[src/rtl/fpnew_result_queue.sv]
// Result FIFO behind the FPNew wrapper: buffers result/status/tag, accrues sticky fflags, supports flush.
// Optional combinational empty-queue bypass enabled by defining FPNEW_RESQ_BYPASS_EN.
module fpnew_result_queue #(
    parameter int FLEN      = 64,
    parameter int TAG_WIDTH = 5,
    parameter int DEPTH     = 4
) (
    input  logic                         clk_i,
    input  logic                         rst_ni,
    input  logic                         in_valid_i,
    output logic                         in_ready_o,
    input  logic [FLEN-1:0]              result_i,
    input  logic [4:0]                   status_i,
    input  logic [TAG_WIDTH-1:0]         tag_i,
    output logic                         out_valid_o,
    input  logic                         out_ready_i,
    output logic [FLEN-1:0]              result_o,
    output logic [4:0]                   status_o,
    output logic [TAG_WIDTH-1:0]         tag_o,
    input  logic                         flush_i,
    input  logic                         fflags_clr_i,
    output logic [4:0]                   fflags_o,
    output logic [$clog2(DEPTH+1)-1:0]   count_o
);
    localparam int PW = $clog2(DEPTH);
    localparam int CW = $clog2(DEPTH+1);
    localparam logic [CW-1:0] DEPTH_C = CW'(DEPTH);
    localparam logic [PW-1:0] LAST_C  = PW'(DEPTH-1);

    logic [FLEN-1:0]      res_mem_q [DEPTH];
    logic [4:0]           sts_mem_q [DEPTH];
    logic [TAG_WIDTH-1:0] tag_mem_q [DEPTH];

    logic [PW-1:0] wr_ptr_q, wr_ptr_d, rd_ptr_q, rd_ptr_d;
    logic [CW-1:0] count_q, count_d;
    logic [4:0]    fflags_q, fflags_d;

    logic empty_w, bypass_w, pop_w, mem_pop_w, push_w;

    function automatic logic [PW-1:0] next_ptr(input logic [PW-1:0] ptr);
        return (ptr == LAST_C) ? '0 : ptr + PW'(1);
    endfunction

    assign empty_w    = (count_q == '0);
    assign in_ready_o = (count_q < DEPTH_C);

`ifdef FPNEW_RESQ_BYPASS_EN
    assign bypass_w = empty_w && in_valid_i && !flush_i;
`else
    assign bypass_w = 1'b0;
`endif

    // Outputs are forced to zero while empty so unreset storage never leaks out
    always_comb begin
        out_valid_o = 1'b0;
        result_o    = '0;
        status_o    = '0;
        tag_o       = '0;
        if (!empty_w) begin
            out_valid_o = 1'b1;
            result_o    = res_mem_q[rd_ptr_q];
            status_o    = sts_mem_q[rd_ptr_q];
            tag_o       = tag_mem_q[rd_ptr_q];
        end else if (bypass_w) begin
            out_valid_o = 1'b1;
            result_o    = result_i;
            status_o    = status_i;
            tag_o       = tag_i;
        end
    end

    assign pop_w     = out_valid_o && out_ready_i;
    assign mem_pop_w = pop_w && !empty_w;
    // A bypassed entry taken by writeback in the same cycle is never stored
    assign push_w    = in_valid_i && in_ready_o && !flush_i && !(bypass_w && out_ready_i);

    always_comb begin
        wr_ptr_d = wr_ptr_q;
        rd_ptr_d = rd_ptr_q;
        count_d  = count_q;
        if (flush_i) begin
            wr_ptr_d = '0;
            rd_ptr_d = '0;
            count_d  = '0;
        end else begin
            if (push_w)    wr_ptr_d = next_ptr(wr_ptr_q);
            if (mem_pop_w) rd_ptr_d = next_ptr(rd_ptr_q);
            if (push_w && !mem_pop_w)      count_d = count_q + CW'(1);
            else if (!push_w && mem_pop_w) count_d = count_q - CW'(1);
        end
    end

    // Clear takes effect before the retiring entry accrues
    assign fflags_d = (fflags_clr_i ? 5'b0 : fflags_q) | (pop_w ? status_o : 5'b0);

    always_ff @(posedge clk_i or negedge rst_ni) begin
        if (!rst_ni) begin
            wr_ptr_q <= '0;
            rd_ptr_q <= '0;
            count_q  <= '0;
            fflags_q <= '0;
        end else begin
            wr_ptr_q <= wr_ptr_d;
            rd_ptr_q <= rd_ptr_d;
            count_q  <= count_d;
            fflags_q <= fflags_d;
        end
    end

    always_ff @(posedge clk_i) begin
        if (push_w) begin
            res_mem_q[wr_ptr_q] <= result_i;
            sts_mem_q[wr_ptr_q] <= status_i;
            tag_mem_q[wr_ptr_q] <= tag_i;
        end
    end

    assign fflags_o = fflags_q;
    assign count_o  = count_q;

endmodule

[config.mk]
export PLATFORM = ihp-sg13g2
export DESIGN_NAME = fpnew_result_queue
export DESIGN_NICKNAME = d
export VERILOG_FILES = /design/src/rtl/fpnew_result_queue.sv
export SDC_FILE = /design/constraint.sdc
export NUM_CORES = 1
export LEC_CHECK = 0
export ABC_AREA = 0
export CELL_PAD_IN_SITES_DETAIL_PLACEMENT = 0
export CELL_PAD_IN_SITES_GLOBAL_PLACEMENT = 1
export CORE_MARGIN = 17
export CORE_UTILIZATION = 30
export DETAILED_ROUTE_END_ITERATION = 6
export DONT_BUFFER_PORTS = 1
export PLACE_DENSITY = 0.53
export SETUP_SLACK_MARGIN = 0.5
export SYNTH_ARGS = -nofsm -noshare
export SYNTH_HDL_FRONTEND = slang
export SYNTH_SLANG_ARGS = --single-unit
[constraint.sdc]
create_clock -name clk_i -period 1.2 [get_ports clk_i]
set_input_delay 0.18 -clock clk_i [delete_from_list [all_inputs] [get_ports clk_i]]
set_output_delay 0.18 -clock clk_i [all_outputs]
set_load 0.02 [all_outputs]
[ihp-sg13g2_excerpts/config.mk]
# Excerpt of ihp-sg13g2/config.mk
# A value set with ?= is a default, which the design's own settings replace.
export DONT_USE_CELLS += \
sg13g2_lgcp_1 \
sg13g2_sighold \
sg13g2_slgcp_1 \
sg13g2_dfrbp_2
export IO_PLACER_V ?= Metal2
export IO_PLACER_H ?= Metal3
export MIN_ROUTING_LAYER    ?= Metal2
export MAX_ROUTING_LAYER    ?= Metal5
[ihp-sg13g2_excerpts/tech.lef]
# Excerpt of ihp-sg13g2/lef/sg13g2_tech.lef
LAYER Metal1
  TYPE ROUTING ;
  DIRECTION HORIZONTAL ;
  PITCH 0.42 ;
  WIDTH 0.16 ;
END Metal1
LAYER Metal2
  TYPE ROUTING ;
  DIRECTION VERTICAL ;
  PITCH 0.48 ;
  WIDTH 0.20 ;
END Metal2
LAYER Metal3
  TYPE ROUTING ;
  DIRECTION HORIZONTAL ;
  PITCH 0.42 ;
  WIDTH 0.20 ;
END Metal3
LAYER Metal4
  TYPE ROUTING ;
  DIRECTION VERTICAL ;
  PITCH 0.48 ;
  WIDTH 0.20 ;
END Metal4
LAYER Metal5
  TYPE ROUTING ;
  DIRECTION HORIZONTAL ;
  PITCH 0.42 ;
  WIDTH 0.20 ;
END Metal5
# Excerpt of ihp-sg13g2/lef/sg13g2_stdcell.lef
SITE CoreSite
  CLASS CORE ;
  SIZE 0.48 BY 3.78 ;
END CoreSite
[ihp-sg13g2_excerpts/setRC.tcl]
# Excerpt of ihp-sg13g2/setRC.tcl
# kohm/um and pF/um, for estimates until the routed wires are extracted.
set_layer_rc -layer Metal2 -resistance 2.53519E-03 -capacitance 1.69121E-04
set_layer_rc -layer Metal3 -resistance 1.54329E-03 -capacitance 1.82832E-04
set_layer_rc -layer Metal4 -resistance 6.31424E-04 -capacitance 1.66454E-04
set_layer_rc -layer Metal5 -resistance 6.84051E-04 -capacitance 8.57431E-05
set_wire_rc -signal -resistance 2.07259E-03 -capacitance 1.73072E-04
set_wire_rc -clock -resistance 2.48603E-03 -capacitance 1.44812E-04
[ihp-sg13g2_excerpts/cells.lib]
/* Parts of the Liberty data used for synthesis and timing (excerpt, values as in the source).
   Cells: for some kinds of gate, the type with the most instances after synthesis of run 1. Some
   cells of the worst setup path after synthesis of run 1 are included. Delay tables are given for
   some arcs of that path, cut to the rows and columns near its slews and loads. Where several
   tables fit an arc's edges, the slowest sets its delay; tables that set no delay on this path are
   left out. Further tables are examples, with their first few index points only. Other cells,
   attributes and tables are omitted. */
/* ihp-sg13g2/lib/sg13g2_stdcell_typ_1p20V_25C.lib */
library (sg13g2_stdcell_typ_1p20V_25C) {
  delay_model : table_lookup;
  capacitive_load_unit (1,pf);
  leakage_power_unit : "1pW";
  time_unit : "1ns";
  voltage_unit : "1V";
  nom_temperature : 25;
  nom_voltage : 1.2;
  operating_conditions (sg13g2_stdcell_typ_1p20V_25C) {
    process : 1;
    temperature : 25;
    voltage : 1.2;
  }
  power_lut_template (POWER_7x7ds1) {
    variable_1 : input_transition_time;
    variable_2 : total_output_net_capacitance;
  }
  lu_table_template (TIMING_DELAY_7x7ds1) {
    variable_1 : input_net_transition;
    variable_2 : total_output_net_capacitance;
  }
  power_lut_template (passive_POWER_7x1ds1) {
    variable_1 : input_transition_time;
  }
  cell (sg13g2_and2_1) {
    area : 9.072;
    cell_leakage_power : 137.61;
    pin (X) {
      direction : "output";
      function : "(A*B)";
    }
    pin (A) {
      direction : "input";
      capacitance : 0.00254256;
      rise_capacitance : 0.00254437;
      fall_capacitance : 0.00254074;
    }
    pin (B) {
      direction : "input";
      capacitance : 0.00253612;
      rise_capacitance : 0.0025895;
      fall_capacitance : 0.00248274;
    }
  }
  cell (sg13g2_buf_16) {
    area : 45.36;
    cell_leakage_power : 1385.39;
    pin (X) {
      direction : "output";
      function : "A";
      timing () {
        related_pin : "A";
        timing_sense : positive_unate;
        timing_type : combinational;
        cell_fall (TIMING_DELAY_7x7ds1) {
          index_1 ("0.0186, 0.0966");
          index_2 ("0.001, 0.3744");
          values ( \
            "0.0631229, 0.12956", \
            "0.100157, 0.167888" \
          );
        }
      }
    }
    pin (A) {
      direction : "input";
      capacitance : 0.0170499;
      rise_capacitance : 0.0173358;
      fall_capacitance : 0.016764;
    }
  }
  cell (sg13g2_dfrbpq_1) {
    area : 48.9888;
    cell_leakage_power : 510.516;
    pin (Q) {
      direction : "output";
      function : "IQ";
      timing () {
        related_pin : "CLK";
        timing_sense : non_unate;
        timing_type : rising_edge;
        cell_fall (TIMING_DELAY_7x7ds1) {
          index_1 ("0.0186, 0.0966, 0.174");
          index_2 ("0.001, 0.0234, 0.039");
          values ( \
            "0.154285, 0.209118, 0.243731", \
            "0.191894, 0.246853, 0.281603", \
            "0.217177, 0.272107, 0.306819" \
          );
        }
      }
    }
    pin (CLK) {
      direction : "input";
      capacitance : 0.00276968;
      rise_capacitance : 0.00296935;
      fall_capacitance : 0.00253673;
      internal_power () {
        rise_power (passive_POWER_7x1ds1) {
          index_1 ("0.0186, 0.0966, 0.174");
          values ( \
            "0.0110468, 0.0106605, 0.0106869" \
          );
        }
      }
    }
    pin (D) {
      direction : "input";
      capacitance : 0.00141962;
      rise_capacitance : 0.00140953;
      fall_capacitance : 0.00142972;
    }
    pin (RESET_B) {
      direction : "input";
      capacitance : 0.00508666;
      rise_capacitance : 0.00509659;
      fall_capacitance : 0.00507838;
    }
    ff (IQ,IQN) {
      clear : "RESET_B'";
      clocked_on : "CLK";
      next_state : "D";
    }
  }
  cell (sg13g2_mux2_1) {
    area : 18.144;
    cell_leakage_power : 246.339;
    pin (X) {
      direction : "output";
      function : "(!S*A0)+(S*A1)";
      timing () {
        related_pin : "S";
        timing_sense : negative_unate;
        timing_type : combinational;
        when : "(A0 * !A1)";
        cell_rise (TIMING_DELAY_7x7ds1) {
          index_1 ("0.0186, 0.0966, 0.174");
          index_2 ("0.001, 0.0234");
          values ( \
            "0.115562, 0.184804", \
            "0.148863, 0.218209", \
            "0.169573, 0.238893" \
          );
        }
      }
      internal_power () {
        related_pin : "S";
        rise_power (POWER_7x7ds1) {
          index_1 ("0.0186, 0.0966");
          index_2 ("0.001, 0.0234");
          values ( \
            "0.00907677, 0.00945737", \
            "0.00898543, 0.00934673" \
          );
        }
      }
    }
    pin (A0) {
      direction : "input";
      capacitance : 0.00278055;
      rise_capacitance : 0.00282301;
      fall_capacitance : 0.00273808;
    }
    pin (A1) {
      direction : "input";
      capacitance : 0.00288461;
      rise_capacitance : 0.0029269;
      fall_capacitance : 0.00284232;
    }
    pin (S) {
      direction : "input";
      capacitance : 0.00505031;
      rise_capacitance : 0.00509659;
      fall_capacitance : 0.00500403;
    }
  }
  cell (sg13g2_nand3b_1) {
    area : 12.7008;
    pin (Y) {
      direction : "output";
      function : "!(!A_N*B*C)";
      timing () {
        related_pin : "C";
        timing_sense : negative_unate;
        timing_type : combinational;
        cell_fall (TIMING_DELAY_7x7ds1) {
          index_1 ("0.0186, 0.0966");
          index_2 ("0.001, 0.0234");
          values ( \
            "0.0602347, 0.196311", \
            "0.0852217, 0.226951" \
          );
        }
      }
    }
    pin (A_N) {
      direction : "input";
      capacitance : 0.00222256;
      rise_capacitance : 0.00225252;
      fall_capacitance : 0.00219259;
    }
    pin (B) {
      direction : "input";
      capacitance : 0.00297309;
      rise_capacitance : 0.00307879;
      fall_capacitance : 0.00286738;
    }
    pin (C) {
      direction : "input";
      capacitance : 0.00298984;
      rise_capacitance : 0.00311115;
      fall_capacitance : 0.00286853;
    }
  }
}
### The excerpt's cells in the synthesized netlist of run 1

Instances and area
* dfrbpq_1: count 308, total area 15088.6 µm²
* mux2_1: count 297, total area 5388.8 µm²
* and2_1: count 75, total area 680.4 µm²
* buf_16: count 21, total area 952.6 µm²
* nand3b_1: count 3, total area 38.1 µm²
* other types (24): count 171, total area 3873.5 µm²
* all cells: count 875, total area 26021.9 µm²

### Worst setup path after synthesis of run 1, arc by arc

OpenSTA, ideal clock, no wires.

* kind: flip-flop to flip-flop
* launch clock arrival: 0.0000 ns

Arc by arc
* dfrbpq_1: arc CLK -> Q, edge in and out rise -> fall, input transition 0.0000 ns, fanout 2, load capacitance 0.0284 pF, cell delay 0.2112 ns, output arrival 0.2112 ns
* buf_8: arc A -> X, edge in and out fall -> fall, input transition 0.0936 ns, fanout 6, load capacitance 0.0168 pF, cell delay 0.1044 ns, output arrival 0.3157 ns
* or2_1: arc A -> X, edge in and out fall -> fall, input transition 0.0245 ns, fanout 2, load capacitance 0.0108 pF, cell delay 0.1233 ns, output arrival 0.4390 ns
* nor2_2: arc B -> Y, edge in and out fall -> rise, input transition 0.0504 ns, fanout 3, load capacitance 0.0093 pF, cell delay 0.0667 ns, output arrival 0.5057 ns
* nand3b_1: arc C -> Y, edge in and out rise -> fall, input transition 0.0611 ns, fanout 1, load capacitance 0.0036 pF, cell delay 0.0897 ns, output arrival 0.5954 ns
* buf_4: arc A -> X, edge in and out fall -> fall, input transition 0.0638 ns, fanout 2, load capacitance 0.0203 pF, cell delay 0.0976 ns, output arrival 0.6930 ns
* buf_16: arc A -> X, edge in and out fall -> fall, input transition 0.0318 ns, fanout 10, load capacitance 0.1206 pF, cell delay 0.0908 ns, output arrival 0.7838 ns
* buf_16: arc A -> X, edge in and out fall -> fall, input transition 0.0386 ns, fanout 10, load capacitance 0.0500 pF, cell delay 0.0814 ns, output arrival 0.8652 ns
* mux2_1: arc S -> X, edge in and out fall -> rise, input transition 0.0259 ns, fanout 1, load capacitance 0.0014 pF, cell delay 0.1200 ns, output arrival 0.9851 ns

* arrival time: 0.9851 ns
* data required time: 1.0822 ns
* slack: 0.0971 ns

==> qor.yml, run 1 <==
status: "finished, violations left"
violations: "setup timing"
final_common_cell: "dfrbpq_1"
synthDistinctLibCells: 29
routedWlPerCell_um: 35.0
fin_ws_ps: -133
powerDensity_mw_per_mm2: 920
worst_setup_path_start_kind: "register"
wl_um: 49100
seq_area_frac_synth_pct: 58.0
portBuffers: 0
drive_gt1_share_pct: 20.1
diodes: 0
rows: 77
slew_headroom_pct: 92.5
cts_root_buf: "buf_16"
leakagePower_nw: 3490
gp_congestion: 0.480
grt_max_degree: 13
clock_skew_ps: 5.74
hold_path_class: "primary input to register"
numCtsBuffers: 48
grt_usage_pct: 5.98
reg2reg_slack_ps: -10
drtIter0Drc: 230
fin_tns_setup_ps: -4970
grt_first_pass_wirelength_um: 72800
vias: 7904
worst_ep_arrival_time_ps: 1150
clk_path_buf_depth: 3
post-route-util_pct: 41.6
path_max_fanout: 8
ir_drop_mv: 6.96
htree_levels: 3
core-area_mm2: 0.0855
synthesis.area_mm2: 0.0260
cp-end-kind: "output pin"
finalHoldViolCount: 0
cap_viol_max_count: 0
report.final.slew_viol_count: 0
clock-sinks: 308
antenna_found_initial: 0
first_pass_iters: 4
dieHeight_um: 329
via_per_inst: 5.63
rsz0062_at_grt: "yes"
fin_crit_ps: 1330
antenna_left: 0
die_area_mm2: 0.108
grt_pass1_vias: 9068
postSynthCellCount: 875
initial_core_util_pct: 30.4
io_pins: 164
ys_seq_elements: 308
fin_crit_sh_pct: 111
chipWidth_um: 329
timing.hold.ws_ps: 41.1
clock_latency_ps: 270
final_nets: 1484
ys.warnings.count: 1
area_growth_pct: 36.7
cp_data_required_time_ps: 1020
post-dp-hpwl_um: 35200
drv_fanout: 0
cts_tree: "done"
tightest_slew_ps: 189
n_tap_cell: 0
path_clk_slew_ps: 20
drcViolationCount: 0
grt.overflow.total: 0
avgSynthCellArea_um2: 29.7
setup_viol: 81
max_freq_mhz: 750
layout_common_cells: "298 x dfrbpq_1, 297 x mux2_1, 296 x tiehi"
worstSetupPathType: "register to output pin"
==> worst max-delay path, cell delays in order (launching register included) <==
cell      delay (ps)
dfrbpq_2         230
buf_16           110
buf_8             90
mux4_1           300
and2_2           140
==> logic make-up after synthesis <==
family	share of synthesized area, %
AOI/OAI and AO/OA	0.578
muxes	31.5
DFF	58.0
xor gates and xnor gates	0.223
buffers and inverters	6.14
other	0.0279
and+or+nand+nor	3.51
==> path summary, 6_finish.rpt <==
check                                              to                      start  depth (start not counted)
max                                       status_o[3]    rd_ptr_q[0]$_DFFE_PN0P_                          4
max reg2reg                 res_mem_q[2][8]$_DFFE_PP_     count_o[2]$_DFFE_PN0P_                          9
max in group asynchronous     rd_ptr_q[0]$_DFFE_PN0P_                     rst_ni                          2
min                        res_mem_q[3][51]$_DFFE_PP_               result_i[51]                          1
min reg2reg                 sts_mem_q[1][2]$_DFFE_PP_  sts_mem_q[1][2]$_DFFE_PP_                          1
min in group asynchronous     rd_ptr_q[1]$_DFFE_PN0P_                     rst_ni                          2
==> state kept, by name, summed over array words and instances, names as in the netlist <==
name / count
count_o: 3
fflags_o: 5
rd_ptr_q: 2
res_mem_q: 256
sts_mem_q: 20
tag_mem_q: 20
wr_ptr_q: 2
==> timing repair <==
item | in CTS | in global routing
setup buffers | 40 | 9
endpoints found under the setup margin | 392 | 400
cloned | 0 | 0
pin swaps | 44 | 14
gates resized for setup | 221 | 41
endpoints found under the hold margin | 285 | 9
hold buffers | 83 | 6
==> report_power, final <==
group          internal, W  switching, W
clock              0.00595       0.00315
combinational      0.00327       0.00159
sequential          0.0178      0.000972
==> metal layers <==
| metal | GRT usage, % | wire length [um] | vias to the layer above |
|---|---|---|---|
| Metal5 | 0 | 0 | - |
| Metal4 | 0 | 67 | 0 |
| Metal3 | 10.2 | 22600 | 16 |
| Metal2 | 14.0 | 26400 | 3592 |
| Metal1 | - | - | 4296 |
==> cell type report <==
cell class	instances	area, um2
clock buffers	49	2220
clock inverters	1	10.9
fillers	4819	49900
inverters	8	56.2
multi-input cells	488	9480
flip-flops and latches	308	15100
tie cells	296	2150
repair buffers	254	6560
==> cells in the mapped netlist (all sizes together) <==
cell    instances  area share (%)
nand2           4            0.11
and3            1           0.049
nor2            7            0.21
inv             8            0.17
tiehi           1           0.028
nand2b          3            0.10
a21oi           1           0.035
nor4            1           0.084
nand3           2           0.070
xor2            2            0.11
dfrbpq        308              58
or3             1           0.049
nand3b          3            0.15
or2             1           0.035
a22oi           6            0.25
mux2          297              21
buf            70             6.0
and2           75             2.6
nor2b           1           0.035
mux4           74              11
a21o            2           0.098
a221oi          1           0.056
xnor2           2            0.11
o21ai           4            0.14
==> metrics by stage <==
stage / total power [W] / instance area [um2] / setup WS [ps] / cells
4_1_cts: 0.0329 / 35000 / -182 / 1387
5_1_grt: 0.0339 / 35600 / -232 / 1404
3_5_place_dp: 0.0229 / 28500 / -102 / 1214
2_1_floorplan: 0.0221 / 28900 / 132 / 1170
6_report: 0.0327 / 35600 / -133 / 1404
3_3_place_gp: 0.0229 / 28500 / -82.8 / 1214
Note: power is estimated with default switching activity, not from simulation.
==> run 2: changes to the inputs <==
==> constraint.sdc (replaced) <==
create_clock -name clk_i -period 1.2 [get_ports clk_i]
set_input_delay 0.18 -clock clk_i [delete_from_list [all_inputs] [get_ports clk_i]]
set_output_delay 0.18 -clock clk_i [all_outputs]
set_load 0.005 [all_outputs]
==> qor.yml, run 2 (synthesized netlist as in run 1, its figures left out) <==
max_freq_mhz: 782  # +4.3%
vias: 7815  # -1.1%
status: "finished, violations left"
wl_um: 48400  # -1.4%
dp_cells: 1210  # -0.33%
gp_congestion: 0.488  # +1.5%
multi_input_area_mm2: 0.00936  # -1.3%
worstHoldStart: "tag_i[4]"
crit_slowest_cell: "dfrbpq_2"
setup_viol: 73  # -9.9%
largest_register_ffs: 256  # unchanged
post-place-ws_ps: 39.6  # +141 ps
wl_metal2_um: 24900  # -5.7%
fin_crit_sh_pct: 107  # -4.5 points
antenna_left: 0  # unchanged
reg2reg_slack_ps: 0  # about the same
drv_fanout: 0  # unchanged
first_pass_iters: 4  # unchanged
leakagePower_nw: 3480  # -0.20%
clock-sinks: 308  # unchanged
portBuffers: 0  # unchanged
hold_path_class: "primary input to register"
r2r_start: "count_o[2]$_DFFE_PN0P_"
layout_common_cells: "303 x dfrbpq_1, 297 x mux2_1, 296 x tiehi"
grt_pass1_vias: 8785  # -3.1%
dieHeight_um: 329  # unchanged
path_max_fanout: 8  # unchanged
cts_tree: "done"
die_area_mm2: 0.108  # unchanged
slew_headroom_pct: 88.1  # -4.4 points
clock_latency_ps: 280  # about the same
post-dp-hpwl_um: 35300  # +0.36%
chipWidth_um: 329  # unchanged
grt_max_degree: 13  # unchanged
htree_levels: 3  # unchanged
worst_setup_path_start_kind: "register"
fin_tns_setup_ps: -2700  # +2270 ps
cp-end-kind: "output pin"
diodes: 0  # unchanged
clock_skew_ps: 5.73  # -0.0166 ps
final_nets: 1480  # -0.27%
finalNonFillerCells: 1400  # -0.28%
n_tap_cell: 0  # unchanged
core-area_mm2: 0.0855  # unchanged
largest-register: "res_mem_q"
drtIter0Drc: 234  # +1.7%
clk_path_buf_depth: 3  # unchanged
timing.hold.ws_ps: 41.9  # +0.846 ps
cts_root_buf: "buf_16"
powerDensity_mw_per_mm2: 916  # -0.39%
grt.overflow.total: 0  # unchanged
fin_crit_ps: 1280  # -54.4 ps
antenna_found_initial: 0  # unchanged
reg_top3: "res_mem_q x256, sts_mem_q x20, tag_mem_q x20"
area_growth_pct: 35.8
grt_first_pass_wirelength_um: 70700  # -2.9%
cp_data_required_time_ps: 1020  # about the same
wl_metal4_um: 88  # +31%
via_per_inst: 5.58  # -0.84%
drive_gt1_share_pct: 15.0  # -5.1 points
path_clk_slew_ps: 20  # about the same
worstSetupPathType: "register to output pin"
postLayoutCellArea_mm2: 0.0353  # -0.66%
area.sequential_mm2: 0.0151  # about the same
finalHoldViolCount: 0  # unchanged
worst_path_most_repeated_cell: "buf_16"
wl_metal3_um: 23400  # +3.5%
cap_viol_max_count: 0  # unchanged
path_cells: "buf_16, buf_16, buf_16, mux4_1, and2_1"
crit_start: "rd_ptr_q[0]$_DFFE_PN0P_"
routedWlPerCell_um: 34.6  # -1.1%
io_pins: 164  # unchanged
worst_ep_arrival_time_ps: 1100  # -50 ps
grt_usage_pct: 5.86  # -0.13 points
cpPeakStageDelay_ps: 230  # -70 ps
fin_ws_ps: -78.2  # +54.4 ps
initial_core_util_pct: 30.4  # unchanged
tightest_slew_ps: 299  # +110 ps
numCtsBuffers: 48  # unchanged
fillers: 4888  # +1.4%
drcViolationCount: 0  # unchanged
rsz0062_at_grt: "yes"
report.final.slew_viol_count: 0  # unchanged
rows: 77  # unchanged
final_common_cell: "dfrbpq_1"
ir_drop_mv: 44.0  # +530%
dpl_cell_area_mm2: 0.0280  # -1.7%
violations: "setup timing"
run 2: cell count changes in the layout (fill, tap and decap cells not counted), moves of 3 or more:
cell      before  now
and2_1         0   65
dfrbpq_1     298  303
dfrbpq_2      10    5
buf_16       132  129
buf_1         24   18
and2_2        75   10
run 2: worst max-delay path: cells and delay by family (launching register included):
kind | cells | cell delay [ps]
buf+inv | 3 | 280
flops | 1 | 230
mux | 1 | 210
simple gates | 1 | 90
run 2: worst paths after layout:
kind | endpoint | depth (start not counted)
setup / recovery | result_o[5] | 5
hold / removal | tag_mem_q[0][4]$_DFFE_PP_ | 1
setup reg to reg | res_mem_q[0][62]$_DFFE_PP_ | 8
hold reg to reg | res_mem_q[0][0]$_DFFE_PP_ | 1
max in group asynchronous | count_o[0]$_DFFE_PN0P_ | 2
min in group asynchronous | fflags_o[1]$_DFF_PN0_ | 2
run 2: what timing repair did:
item	in CTS	in global routing
endpoints found under the setup margin	392	400
setup buffers	29	18
hold buffers	86	5
pin swaps	12	37
hold endpoints to repair	296	5
gates resized for setup	211	72
run 2: layout make-up:
class,count,share of cell area [%]
flip-flops and latches,308,42.7
inverters,8,0.123
tie cells,296,6.08
clock buffers,49,6.29
repair buffers,250,18.3
clock inverters,1,0.0308
multi-input cells,488,26.5
run 2: report_power, final:
group          total, W  switching, W  internal, W
clock network   0.00907       0.00312      0.00595
registers        0.0187      0.000957       0.0178
logic           0.00456       0.00136      0.00320
total            0.0324       0.00544       0.0269
run 2: stage by stage:
step | power, W | util [%]
floorplan | 0.0218 | -
global placement | 0.0225 | 32.7
detailed placement | 0.0225 | 32.7
CTS | 0.0325 | 40.2
global route | 0.0336 | 41.3
finish | 0.0324 | 41.3
run 2: layer usage:
layer   up-vias  track usage, %  share of wire (%)
Metal5        -               0                  0
Metal3       12            10.3                 48
Metal1     4295               -                  -
Metal4        0          0.0275               0.18
Metal2     3508            13.4                 51
==> run 3: changes to the inputs <==
CORE_UTILIZATION = 54   (was 30)
HOLD_SLACK_MARGIN = 0.05   (was default)
PLACE_DENSITY = 0.85   (was 0.53)
clock period = 1.4 ns   (was 1.2 ns; I/O delays follow)
==> qor.yml, run 3 (synthesized netlist as in run 1, its figures left out) <==
worstSetupPathType: "register to register"
crit_start: "count_o[2]$_DFFE_PN0P_"
initial_core_util_pct: 55.2  # +25 points
antenna_left: 0  # unchanged
die_area_mm2: 0.0643  # -40%
worst_path_most_repeated_cell: "buf_1"
grt_usage_pct: 9.36  # +3.5 points
grt_first_pass_wirelength_um: 70300  # -0.55%
via_per_inst: 5.90  # +5.7%
post-place-ws_ps: 111  # +71.9 ps
area_growth_pct: 37.4
rsz0062_at_grt: "yes"
r2r_start: "count_o[2]$_DFFE_PN0P_"
fin_tns_setup_ps: -2.06  # +2700 ps
max_freq_mhz: 713
clock-sinks: 308  # unchanged
portBuffers: 0  # unchanged
setup_viol: 1  # -99%
numCtsBuffers: 48  # unchanged
largest_register_ffs: 256  # unchanged
cp-end-kind: "register"
status: "finished, violations left"
cts_tree: "done"
clock_skew_ps: 7.36  # +1.64 ps
post-dp-hpwl_um: 31300  # -11%
crit_slowest_cell: "dfrbpq_2"
core-area_mm2: 0.0472  # -45%
clk_path_buf_depth: 3  # unchanged
rows: 57  # -26%
cpPeakStageDelay_ps: 220  # about the same
path_cells: "or3_2, buf_8, buf_8, buf_8, buf_1, buf_1, buf_1, buf_1, buf_1, nand3_1, xor2_1, nor2_2"
crit_family: "buffers and inverters"
n_tap_cell: 0  # unchanged
fin_crit_sh_pct: 100
wl_um: 48400  # about the same
highest_layer: "Metal4"
fin_crit_ps: 1400
worst_setup_path_start_kind: "register"
tightest_slew_ps: 288  # -11.6 ps
vias: 8276  # +5.9%
cts_root_buf: "buf_8"
drive_gt1_share_pct: 16.5  # +1.5 points
wl_metal3_um: 20300  # -13%
grt_pass1_vias: 9225  # +5.0%
path_max_fanout: 7  # -1
final_common_cell: "dfrbpq_1"
dieHeight_um: 254  # -23%
fin_ws_ps: -2.06  # +76.1 ps
clock_latency_ps: 300  # +20 ps
report.final.slew_viol_count: 0  # unchanged
worst_ep_arrival_time_ps: 1580  # +480 ps
path_buf_inv: 8  # +5
multi_input_area_mm2: 0.00936  # about the same
layout_common_cells: "304 x dfrbpq_1, 297 x mux2_1, 296 x tiehi"
grt_max_degree: 13  # unchanged
grt.overflow.total: 0  # unchanged
cap_viol_max_count: 0  # unchanged
leakagePower_nw: 1130  # -68%
violations: "setup timing"
first_pass_iters: 4  # unchanged
reg_top3: "res_mem_q x256, sts_mem_q x20, tag_mem_q x20"
io_pins: 164  # unchanged
slew_headroom_pct: 88.5  # +0.46 points
drtIter0Drc: 350  # +50%
wl_metal2_um: 27500  # +10%
finalHoldViolCount: 0  # unchanged
gp_congestion: 0.506  # +3.7%
diodes: 0  # unchanged
final_nets: 1482  # +0.14%
powerDensity_mw_per_mm2: 767  # -16%
fillers: 1550  # -68%
hold_path_class: "primary input to register"
wl_metal4_um: 608  # +590%
htree_levels: 3  # unchanged
chipWidth_um: 254  # -23%
routedWlPerCell_um: 34.5  # -0.22%
worstHoldStart: "out_ready_i"
path_clk_slew_ps: 30  # about the same
cp_data_required_time_ps: 1570  # +550 ps
drcViolationCount: 0  # unchanged
antenna_found_initial: 0  # unchanged
ir_drop_mv: 7.43  # -83%
drv_fanout: 0  # unchanged
largest-register: "res_mem_q"
area.sequential_mm2: 0.0151  # about the same
==> run 3: changes by cell type in the layout (fill, tap and decap cells not counted), sizes merged <==
cell	previous run	this run
buf	208	225
dlygate4sd3	91	76
==> run 3: power by group <==
part / switching (W) / internal [W]
Clock: 0.00250 / 0.00462
Combinational: 0.00127 / 0.00284
Sequential: 0.000942 / 0.0152
Total: 0.00471 / 0.0227
==> run 3: path summary, 6_finish.rpt <==
path	slack [ps]	end	cells past startpoint
setup / recovery	-2	rd_ptr_q[1]$_DFFE_PN0P_	12
hold / removal	150	rd_ptr_q[0]$_DFFE_PN0P_	3
setup reg to reg	-2	rd_ptr_q[1]$_DFFE_PN0P_	12
hold reg to reg	310	res_mem_q[0][20]$_DFFE_PP_	1
max in group asynchronous	680	fflags_o[0]$_DFF_PN0_	2
min in group asynchronous	540	fflags_o[4]$_DFF_PN0_	2
==> run 3: stage by stage <==
step	hold slack, ps	util, %	cell area, um2	power, W	instances
2_1_floorplan	299	-	28800	0.0186	1170
3_3_place_gp	271	58.8	27700	0.0191	1206
3_5_place_dp	270	58.8	27700	0.0192	1206
4_1_cts	75.5	74.1	34900	0.0271	1389
5_1_grt	123	75.8	35700	0.0283	1402
6_report	146	75.8	35700	0.0274	1402
==> run 3: what timing repair did <==
action | 4_1_cts | 5_1_grt
setup buffers | 57 | 11
hold buffers | 76 | 0
resized for setup | 313 | 67
endpoints found under the hold margin | 315 | 0
setup endpoints to repair | 378 | 385
pin swaps | 35 | 38
==> run 3: area by class of cell <==
class	count	share of cell area, %
clock buffer	49	5.67
clock inverter	1	0.0305
inverter	8	0.122
multi-input combinational	488	26.2
sequential	308	42.2
tie	296	6.01
timing repair buffer	252	19.7
==> run 3: metal layers <==
layer	GRT usage [%]	up-vias
Metal2	23.6	3884
Metal1	-	4307
Metal4	0.0741	0
Metal3	14.7	85
Metal5	0	-
==> run 3: tightest hold or removal path: stages <==
cell	delay, ps
and2_2	80
xnor2_1	80
nor2_1	30
